$ cat src/rtl/uart_rx_pkt_ctrl.sv
// Packet framer behind the UART receiver: SOF, LEN, payload, XOR checksum.
// Verified payloads are buffered and drained over a valid/ready stream.
module uart_rx_pkt_ctrl #(
   parameter int unsigned MAX_LEN      = 16,
   parameter logic [7:0]  SOF          = 8'h7E,
   parameter int unsigned TIMEOUT_BITS = 20
) (
   input  logic       clk,
   input  logic       rst,
   input  logic       os_tick,
   input  logic [7:0] rx_data,
   input  logic       rx_done,
   input  logic       parity_error,
   output logic [7:0] out_data,
   output logic       out_valid,
   input  logic       out_ready,
   output logic       out_last,
   output logic       pkt_ok,
   output logic       pkt_err,
   output logic [2:0] err_code
);

   localparam int unsigned PW     = (MAX_LEN > 1) ? $clog2(MAX_LEN) : 1;
   localparam int unsigned TLIM   = TIMEOUT_BITS * 16;
   localparam int unsigned TW     = $clog2(TLIM + 1);
   localparam logic [7:0]  MaxLen = 8'(MAX_LEN);

   typedef enum logic [2:0] {StHunt, StLen, StPayload, StChk, StDrain} state_e;

   state_e          state_q;
   logic [7:0]      len_q;
   logic [7:0]      chk_q;
   logic [PW-1:0]   wr_ptr_q;
   logic [PW-1:0]   rd_ptr_q;
   logic [TW-1:0]   tmo_q;
   logic [7:0]      buf_q [MAX_LEN];
   logic [7:0]      out_data_q;
   logic            out_valid_q;
   logic            out_last_q;
   logic            pkt_ok_q;
   logic            pkt_err_q;
   logic [2:0]      err_code_q;

   always_ff @(posedge clk) begin
      if (rst) begin
         state_q     <= StHunt;
         len_q       <= '0;
         chk_q       <= '0;
         wr_ptr_q    <= '0;
         rd_ptr_q    <= '0;
         tmo_q       <= '0;
         out_data_q  <= '0;
         out_valid_q <= 1'b0;
         out_last_q  <= 1'b0;
         pkt_ok_q    <= 1'b0;
         pkt_err_q   <= 1'b0;
         err_code_q  <= '0;
         for (int i = 0; i < int'(MAX_LEN); i++) buf_q[i] <= '0;
      end else begin
         pkt_ok_q  <= 1'b0;
         pkt_err_q <= 1'b0;
         case (state_q)
            StHunt: begin
               tmo_q <= '0;
               if (rx_done && !parity_error && rx_data == SOF) state_q <= StLen;
            end
            StLen, StPayload, StChk: begin
               if (rx_done) begin
                  tmo_q <= '0;
                  // Parity abort wins over any content check on the same byte.
                  if (parity_error) begin
                     state_q    <= StHunt;
                     pkt_err_q  <= 1'b1;
                     err_code_q <= 3'd2;
                  end else if (state_q == StLen) begin
                     if (rx_data != 8'd0 && rx_data <= MaxLen) begin
                        len_q    <= rx_data;
                        chk_q    <= rx_data;
                        wr_ptr_q <= '0;
                        state_q  <= StPayload;
                     end else begin
                        state_q    <= StHunt;
                        pkt_err_q  <= 1'b1;
                        err_code_q <= 3'd1;
                     end
                  end else if (state_q == StPayload) begin
                     buf_q[wr_ptr_q] <= rx_data;
                     chk_q           <= chk_q ^ rx_data;
                     wr_ptr_q        <= wr_ptr_q + PW'(1);
                     if (8'(wr_ptr_q) == len_q - 8'd1) state_q <= StChk;
                  end else begin
                     if (rx_data == chk_q) begin
                        pkt_ok_q    <= 1'b1;
                        rd_ptr_q    <= '0;
                        out_valid_q <= 1'b1;
                        out_data_q  <= buf_q[0];
                        out_last_q  <= (len_q == 8'd1);
                        state_q     <= StDrain;
                     end else begin
                        state_q    <= StHunt;
                        pkt_err_q  <= 1'b1;
                        err_code_q <= 3'd4;
                     end
                  end
               end else if (os_tick) begin
                  if (tmo_q == TW'(TLIM - 1)) begin
                     tmo_q      <= '0;
                     state_q    <= StHunt;
                     pkt_err_q  <= 1'b1;
                     err_code_q <= 3'd3;
                  end else if (tmo_q != TW'(TLIM)) begin
                     tmo_q <= tmo_q + TW'(1);
                  end
               end
            end
            StDrain: begin
               // Overrun: the byte is lost but the buffered packet keeps draining.
               if (rx_done) begin
                  pkt_err_q  <= 1'b1;
                  err_code_q <= 3'd5;
               end
               if (out_ready) begin
                  if (out_last_q) begin
                     out_valid_q <= 1'b0;
                     out_last_q  <= 1'b0;
                     state_q     <= StHunt;
                  end else begin
                     rd_ptr_q   <= rd_ptr_q + PW'(1);
                     out_data_q <= buf_q[rd_ptr_q + PW'(1)];
                     out_last_q <= (8'(rd_ptr_q) + 8'd1 == len_q - 8'd1);
                  end
               end
            end
            default: state_q <= StHunt;
         endcase
      end
   end

   assign out_data  = out_data_q;
   assign out_valid = out_valid_q;
   assign out_last  = out_last_q;
   assign pkt_ok    = pkt_ok_q;
   assign pkt_err   = pkt_err_q;
   assign err_code  = err_code_q;

endmodule

$ cat config.mk
export PLATFORM = ihp-sg13g2
export DESIGN_NAME = uart_rx_pkt_ctrl
export DESIGN_NICKNAME = d
export VERILOG_FILES = /design/src/rtl/uart_rx_pkt_ctrl.sv
export SDC_FILE = /design/constraint.sdc
export NUM_CORES = 1
export LEC_CHECK = 0
export BUFFER_PORTS_ARGS = -buffer_cell sg13g2_buf_1
export CORE_ASPECT_RATIO = 1.2
export CORE_MARGIN = 30
export CORE_UTILIZATION = 40
export CTS_CLUSTER_SIZE = 4
export DETAILED_ROUTE_END_ITERATION = 10
export SLEW_MARGIN = 20
export SYNTH_ARGS = -nofsm -noshare
export SYNTH_HDL_FRONTEND = slang
export SYNTH_SLANG_ARGS = --single-unit
$ cat constraint.sdc
create_clock -name clk -period 4 [get_ports clk]
set_input_delay 0.6 -clock clk [delete_from_list [all_inputs] [get_ports clk]]
set_output_delay 0.6 -clock clk [all_outputs]
set_load 0.01 [all_outputs]
==> impl_metrics.prom, run 1 <==
# TYPE chip_impl_metric gauge
chip_impl_info{name="outcome",value="finished with violations"} 1
chip_impl_info{name="violations",value="max-fanout violations"} 1
chip_impl_metric{name="worst_ep_arrival_time",unit="ns"} 2.24
chip_impl_metric{name="first_iter_violations",unit=""} 316
chip_impl_metric{name="postCtsHoldBufs",unit=""} 0
chip_impl_metric{name="layout-area-overhead-vs-synth",unit="%"} 15.3
chip_impl_metric{name="clock_sinks",unit=""} 179
chip_impl_metric{name="routedWlPerCell",unit="um"} 27.2
chip_impl_metric{name="avgViaCountPerCell",unit=""} 5.86
chip_impl_metric{name="detail_route.wirelength",unit="mm"} 32.9
chip_impl_info{name="setup_repair_after_global_routing_missed_its_margin",value="false"} 1
chip_impl_metric{name="critical_path_peak_fanout",unit=""} 8
chip_impl_metric{name="fmax",unit="MHz"} 500
chip_impl_metric{name="placeableCoreArea",unit="mm^2"} 0.0445
chip_impl_metric{name="worstSkewPairLatency",unit="ns"} 0.37
chip_impl_metric{name="antennaDiodeCount",unit=""} 0
chip_impl_metric{name="clk_pin_slew_worst_paths",unit="ns"} 0.03
chip_impl_metric{name="fp.dieArea",unit="mm^2"} 0.0742
chip_impl_metric{name="drv_slew",unit=""} 0
chip_impl_info{name="clk_root_buffer_cell",value="buf_8"} 1
chip_impl_metric{name="post_cts_resize_count",unit=""} 0
chip_impl_metric{name="vdd_ir_drop_max",unit="mV"} 3.76
chip_impl_info{name="worst_r2r_start",value="rd_ptr_q[0]"} 1
chip_impl_info{name="hold_path.class",value="flip-flop to flip-flop"} 1
chip_impl_metric{name="route.vias.total",unit=""} 7108
chip_impl_metric{name="ys_seq_elements",unit=""} 179
chip_impl_metric{name="synth.yosys.seq_area_share",unit=""} 0.487
chip_impl_metric{name="route.antenna.remaining_nets",unit=""} 0
chip_impl_metric{name="h-tree-depth",unit=""} 5
chip_impl_metric{name="tapcell_cnt",unit=""} 0
chip_impl_metric{name="drive_above_1_share",unit=""} 0.0545
chip_impl_metric{name="timing.critical_path.required",unit="ns"} 4.24
chip_impl_metric{name="cts_buffers",unit=""} 49
chip_impl_metric{name="cts.path.max_buffers",unit=""} 3
chip_impl_metric{name="p_leak",unit="nW"} 1590
chip_impl_info{name="ys_dominant_reg_cell",value="dfrbpq_1"} 1
chip_impl_metric{name="die_w",unit="um"} 254
chip_impl_info{name="setup.worst_path.end_class",value="flip-flop"} 1
chip_impl_metric{name="worstMarginPinSlew",unit="ns"} 0.439
chip_impl_metric{name="number_of_global_route_vias_before_repair",unit=""} 7446
chip_impl_metric{name="gr-usage-all-layers",unit=""} 0.0591
chip_impl_metric{name="final.min_clock_period",unit="ns"} 2.00
chip_impl_metric{name="drv_fanout",unit=""} 1
chip_impl_metric{name="detail_route.drc_violations",unit=""} 0
chip_impl_info{name="hp-start",value="len_q[6]"} 1
chip_impl_metric{name="area_share_of_the_leading_cell_type_in_the_synthesized_netlist",unit=""} 0.487
chip_impl_info{name="yosysTopAreaCell",value="dfrbpq_1"} 1
chip_impl_metric{name="finalHoldViolCount",unit=""} 0
chip_impl_metric{name="setup_viol_count_final",unit=""} 0
chip_impl_metric{name="drt_pre_antenna_iters",unit=""} 4
chip_impl_info{name="cts_tree",value="done"} 1
chip_impl_metric{name="place_congestion",unit=""} 0.486
chip_impl_metric{name="synth.cell_area",unit="mm^2"} 0.0180
chip_impl_info{name="worst-setup-path-type",value="flip-flop to flip-flop"} 1
chip_impl_metric{name="grt_pass1_wl",unit="mm"} 51.2
chip_impl_metric{name="power_density",unit="mW/mm^2"} 208
chip_impl_metric{name="grt_antenna_before_repair",unit=""} 0
chip_impl_metric{name="yosys_warnings",unit=""} 1
chip_impl_metric{name="fp-row-count",unit=""} 61
chip_impl_info{name="critPathLaunch",value="rd_ptr_q[0]"} 1
chip_impl_metric{name="fin_setup_tns",unit="ns"} 0
chip_impl_metric{name="netlist_instances",unit=""} 951
chip_impl_metric{name="finish.net_count",unit=""} 1215
chip_impl_metric{name="io_buffers",unit=""} 28
chip_impl_metric{name="io_pins",unit=""} 29
chip_impl_metric{name="cap_viol_max_count",unit=""} 0
chip_impl_metric{name="worst_slew_margin_rel",unit=""} 0.825
chip_impl_metric{name="cts_setup_buffers",unit=""} 0
chip_impl_metric{name="detailedPlacementHpwl",unit="mm"} 24.7
chip_impl_metric{name="post_synth_num_cell_types",unit=""} 38
chip_impl_metric{name="grt-ovfl-total",unit=""} 0
chip_impl_metric{name="die_h",unit="um"} 292
chip_impl_metric{name="initial_core_util",unit=""} 0.405
chip_impl_metric{name="ratio_of_final_minimum_period_to_clock_period",unit=""} 0.500
chip_impl_info{name="synth_top_cells_by_area",value="dfrbpq_1 (49%), mux2_1 (11%), mux4_1 (6.8%), nor2b_1 (5.4%), o21ai_1 (3.4%)"} 1
chip_impl_metric{name="worst_clock_skew",unit="ns"} 0.00640
chip_impl_info{name="startpoint_class_of_the_critical_path",value="flip-flop"} 1
chip_impl_metric{name="power.total",unit="mW"} 4.32
chip_impl_metric{name="grt_max_degree",unit=""} 17
chip_impl_metric{name="postSynthAreaPerCell",unit="um^2"} 18.9
## worst max-delay path: stages (launching register included)
cell and delay (ns):
dfrbpq_1 0.20, buf_1 0.30, buf_1 0.34, buf_1 0.30, mux4_1 0.22, mux2_1 0.18, nor2_1 0.05, or4_1 0.20
a21oi_2 0.07
## power by group
part,switching (mW),internal [mW],total [mW]
Combinational,0.0811,0.0309,0.112
Clock,0.583,1.20,1.78
Sequential,0.00310,2.43,2.43
Total,0.667,3.66,4.32
## final timing paths
path / slack [ns] / end / cells past startpoint
worst min-delay path: 0.30 / len_q[6] / 1
worst max register to register: 2.00 / out_data[2] / 8
worst min register to register: 0.30 / len_q[6] / 1
worst max-delay path: 2.00 / out_data[2] / 8
## stage by stage
| stage | std cells | setup WS, ns | util | cell area (um^2) | hold WS, ns |
|---|---|---|---|---|---|
| after floorplan | 1129 | 2.24 | - | 19300 | 0.264 |
| after global placement | 1150 | 1.74 | 0.431 | 19200 | 0.275 |
| after detailed placement | 1150 | 1.69 | 0.431 | 19200 | 0.280 |
| after CTS | 1212 | 1.98 | 0.467 | 20800 | 0.294 |
| after global routing | 1212 | 1.90 | 0.467 | 20800 | 0.303 |
| final | 1212 | 2.00 | 0.467 | 20800 | 0.296 |
## layout make-up
type	count	area (um^2)
clock buffer	49	1500
timing repair buffer	120	871
clock inverter	13	70.8
sequential	179	8770
tie	179	1300
inverter	12	65.3
multi-input combinational	660	8180
fill	2566	23700
## state kept, by name, summed over array words and instances, names as in the netlist
name and count:
pkt_err 1, len_q 8, pkt_ok 1, buf_q 128
chk_q 8, rd_ptr_q 4, tmo_q 9, wr_ptr_q 4
out_last 1, out_data 8, state_q 3, err_code 3
out_valid 1
## synthesized netlist by cell type (8+ instances only)
cell type	number
dfrbpq_1	179
mux2_1	108
nor2b_1	107
nand2_1	68
o21ai_1	67
nor2_1	62
buf_1	50
nand2b_1	41
buf_2	34
mux4_1	32
nand3_1	21
a21oi_1	17
xor2_1	17
nand3b_1	16
xnor2_1	14
inv_1	12
nand4_1	11
nor3_1	11
or4_1	11
and2_1	8
## cells by family (layout without fill, tap and decap cells)
family | count (synthesis) | after routing | synth area share
simple gates | 382 | 382 | 0.194
other cells | 1 | 179 | 0.000403
buf+inv | 111 | 194 | 0.0582
mux | 140 | 140 | 0.177
flops | 179 | 179 | 0.487
xor+xnor | 31 | 31 | 0.0250
compound gates | 107 | 107 | 0.0590
## placed cells by master (no fill, tap or decap), drive strengths merged, types with 9 or more instances in the layout
cell	n
tiehi	179
buf	169
nand4	11
a21oi	24
nor2	64
mux2	108
xor2	17
dfrbpq	179
inv	25
nand3b	16
nand2b	42
or4	11
xnor2	14
nor2b	108
nor3	13
nand3	21
o21ai	67
nor4	9
nand2	68
mux4	32
## per-layer routing
layer / wire length [um] / up-vias / part of all wire / global-route usage
Metal4: 765 / 0 / 0.023 / 0.000524
Metal2: 19000 / 3233 / 0.58 / 0.159
Metal1: - / 3756 / - / -
Metal3: 13200 / 119 / 0.40 / 0.0850
Metal5: 0 / - / 0 / 0
Note: power is estimated with default switching activity, not from simulation.
==> run 2: changes to the inputs <==
==> constraint.sdc (replaced) <==
create_clock -name clk -period 1.9 [get_ports clk]
set_input_delay 0.285 -clock clk [delete_from_list [all_inputs] [get_ports clk]]
set_output_delay 0.285 -clock clk [all_outputs]
set_load 0.01 [all_outputs]
==> run 2 against run 1 <==
The flow still finishes with violations (max-fanout violations). Cell count increased by 2.3%. Worst setup slack got worse by 1.7 ns. Clock-buffer cell count unchanged. Hold slack got worse by 0.12 ns. Sequential share of layout area decreased by 0.60 points. Via count increased by 1.6%. Die area unchanged. Combinational power increased by 120%. Largest cell class unchanged. Largest power group unchanged. Highest routed layer is now Metal5.
==> impl_metrics.prom, run 2 (same netlist as run 1, synthesis figures left out) <==
# TYPE chip_impl_metric gauge
chip_impl_metric{name="cts_buffers",unit=""} 49
chip_impl_info{name="path_cells",value="nor2_1, nand3_1, or4_1, nor2b_1, buf_4, nand2_1, o21ai_1"} 1
chip_impl_metric{name="postCtsHoldBufs",unit=""} 0
chip_impl_info{name="hold_path.class",value="input port to flip-flop"} 1
chip_impl_metric{name="placed_cells",unit=""} 1178
chip_impl_metric{name="largest_register_ffs",unit=""} 128
chip_impl_metric{name="dr_wl_metal3",unit="mm"} 13.2
chip_impl_metric{name="timing.critical_path.required",unit="ns"} 2.15
chip_impl_metric{name="place_congestion",unit=""} 0.488
chip_impl_metric{name="finish.utilization",unit=""} 0.473
chip_impl_metric{name="fmax",unit="MHz"} 608
chip_impl_metric{name="drive_above_1_share",unit=""} 0.0742
chip_impl_metric{name="p_leak",unit="nW"} 1580
chip_impl_metric{name="detailedPlacementHpwl",unit="mm"} 25.0
chip_impl_info{name="cts_tree",value="done"} 1
chip_impl_info{name="timing.critical_path.slowest_stage_cell",value="or4_1"} 1
chip_impl_metric{name="placeableCoreArea",unit="mm^2"} 0.0445
chip_impl_metric{name="final.min_clock_period",unit="ns"} 1.65
chip_impl_metric{name="critical_path_peak_fanout",unit=""} 8
chip_impl_info{name="outcome",value="finished with violations"} 1
chip_impl_info{name="routed.top_layer",value="Metal5"} 1
chip_impl_metric{name="finish.net_count",unit=""} 1243
chip_impl_info{name="most_frequent_cells_in_the_layout",value="dfrbpq_1 (179), tiehi (179), buf_1 (122), mux2_1 (108), nor2b_1 (107)"} 1
chip_impl_metric{name="route.antenna.remaining_nets",unit=""} 0
chip_impl_metric{name="clock_sinks",unit=""} 179
chip_impl_info{name="path_delay_family",value="simple AND/OR/NAND/NOR gates"} 1
chip_impl_metric{name="grt-ovfl-total",unit=""} 0
chip_impl_metric{name="tapcell_cnt",unit=""} 0
chip_impl_metric{name="setup_viol_count_final",unit=""} 0
chip_impl_metric{name="routedWlPerCell",unit="um"} 26.5
chip_impl_metric{name="ratio_of_final_minimum_period_to_clock_period",unit=""} 0.866
chip_impl_metric{name="power_density",unit="mW/mm^2"} 433
chip_impl_info{name="setup_repair_after_global_routing_missed_its_margin",value="false"} 1
chip_impl_info{name="regMostFlops",value="buf_q"} 1
chip_impl_metric{name="power.switching",unit="mW"} 1.41
chip_impl_metric{name="p_comb_frac",unit=""} 0.027
chip_impl_metric{name="worst_path_max_stage_delay",unit="ns"} 0.30
chip_impl_metric{name="worstPathBufferInverterCount",unit=""} 1
chip_impl_metric{name="worst_clock_skew",unit="ns"} 0.00681
chip_impl_info{name="worst-setup-path-type",value="flip-flop to flip-flop"} 1
chip_impl_metric{name="grt_antenna_before_repair",unit=""} 0
chip_impl_metric{name="wl_metal4",unit="um"} 611
chip_impl_metric{name="clk_pin_slew_worst_paths",unit="ns"} 0.03
chip_impl_metric{name="route.vias.total",unit=""} 7223
chip_impl_metric{name="worst_ep_arrival_time",unit="ns"} 1.89
chip_impl_metric{name="cts_setup_buffers",unit=""} 0
chip_impl_metric{name="io_pins",unit=""} 29
chip_impl_metric{name="final_cells",unit=""} 1240
chip_impl_metric{name="worstSkewPairLatency",unit="ns"} 0.38
chip_impl_metric{name="die_w",unit="um"} 254
chip_impl_metric{name="post_cts_resize_count",unit=""} 0
chip_impl_metric{name="cts.path.max_buffers",unit=""} 3
chip_impl_metric{name="fp.dieArea",unit="mm^2"} 0.0742
chip_impl_metric{name="antennaDiodeCount",unit=""} 0
chip_impl_metric{name="grt_pass1_wl",unit="mm"} 51.2
chip_impl_info{name="setup.worst_path.end_class",value="flip-flop"} 1
chip_impl_metric{name="drv_slew",unit=""} 0
chip_impl_info{name="clk_root_buffer_cell",value="buf_8"} 1
chip_impl_metric{name="initial_core_util",unit=""} 0.405
chip_impl_metric{name="ff2ff_path_depth",unit=""} 7
chip_impl_info{name="startpoint_class_of_the_critical_path",value="flip-flop"} 1
chip_impl_metric{name="power_frac_clock",unit=""} 0.411
chip_impl_metric{name="cap_viol_max_count",unit=""} 0
chip_impl_metric{name="avgViaCountPerCell",unit=""} 5.83
chip_impl_metric{name="intPower",unit="mW"} 7.71
chip_impl_metric{name="layout-area-overhead-vs-synth",unit="%"} 17.0
chip_impl_metric{name="fin_setup_tns",unit="ns"} 0
chip_impl_metric{name="detail_route.drc_violations",unit=""} 0
chip_impl_metric{name="gr-usage-all-layers",unit=""} 0.0594
chip_impl_metric{name="grt_max_degree",unit=""} 17
chip_impl_metric{name="h-tree-depth",unit=""} 5
chip_impl_metric{name="sw_frac_of_total",unit=""} 0.155
chip_impl_metric{name="cp.depth",unit=""} 7
chip_impl_metric{name="worst_slew_margin_rel",unit=""} 0.839
chip_impl_metric{name="number_of_global_route_vias_before_repair",unit=""} 7429
chip_impl_metric{name="fp-row-count",unit=""} 61
chip_impl_metric{name="drv_fanout",unit=""} 1
chip_impl_metric{name="die_h",unit="um"} 292
chip_impl_metric{name="detail_route.wirelength",unit="mm"} 32.9
chip_impl_info{name="reg_top3",value="buf_q: 128 flops, tmo_q: 9 flops"} 1
chip_impl_metric{name="number_of_instances_on_the_worst_hold_path",unit=""} 3
chip_impl_metric{name="worstMarginPinSlew",unit="ns"} 0.403
chip_impl_metric{name="first_iter_violations",unit=""} 354
chip_impl_info{name="violations",value="max-fanout violations"} 1
chip_impl_metric{name="p_seq_frac",unit=""} 0.562
chip_impl_metric{name="vdd_ir_drop_max",unit="mV"} 5.50
chip_impl_metric{name="finalHoldViolCount",unit=""} 0
chip_impl_metric{name="io_buffers",unit=""} 28
chip_impl_metric{name="drt-metal2-wl",unit="mm"} 19.0
chip_impl_metric{name="drt_pre_antenna_iters",unit=""} 4
## run 2: cell count changes in the layout (fill, tap and decap cells not counted), sizes merged
cell / before / now
buf: 169 / 197
## run 2: path summary, 6_finish.rpt
| check | from | to | slack [ns] |
|---|---|---|---|
| worst max-delay path | state_q[0] | buf_q[8][4] | 0.25 |
| worst min register to register | len_q[7] | len_q[7] | 0.29 |
| worst max register to register | state_q[0] | buf_q[8][4] | 0.25 |
| worst min-delay path | os_tick | tmo_q[1] | 0.17 |
## run 2: final cells by class
type / count / area (um^2)
Clock buffer: 49 / 1500
Clock inverter: 13 / 70.8
Fill cell: 2533 / 23400
Inverter: 12 / 65.3
Multi-Input combinational cell: 660 / 8180
Sequential cell: 179 / 8770
Tie cell: 179 / 1300
Timing Repair Buffer: 148 / 1170
## run 2: worst min-delay path, cell delays in order
cell,delay (ns)
buf_1,0.10
nand4_1,0.06
a21oi_1,0.06
## run 2: metrics by stage
stage / setup slack (ns) / power [mW] / instance area, um^2 / hold WS, ns
after CTS: 0.254 / 9.15 / 21100 / 0.156
final: 0.254 / 9.12 / 21100 / 0.173
after global routing: 0.126 / 9.36 / 21100 / 0.160
after detailed placement: 0.0472 / 5.41 / 19500 / 0.283
after floorplan: 0.456 / 5.34 / 19300 / 0.264
after global placement: 0.0818 / 5.41 / 19500 / 0.281
## run 2: layer usage
layer,global-route usage,vias up
Metal5,0,-
Metal4,0,2
Metal3,0.0858,111
Metal2,0.160,3287
Metal1,-,3823
## run 2: power groups by stage
stage	clock (mW)	sequential, mW	combinational (mW)
after floorplan	0	5.16	0.173
after global placement	0	5.17	0.238
after detailed placement	0	5.17	0.239
after CTS	3.79	5.12	0.239
after global routing	3.97	5.12	0.276
final	3.75	5.12	0.245
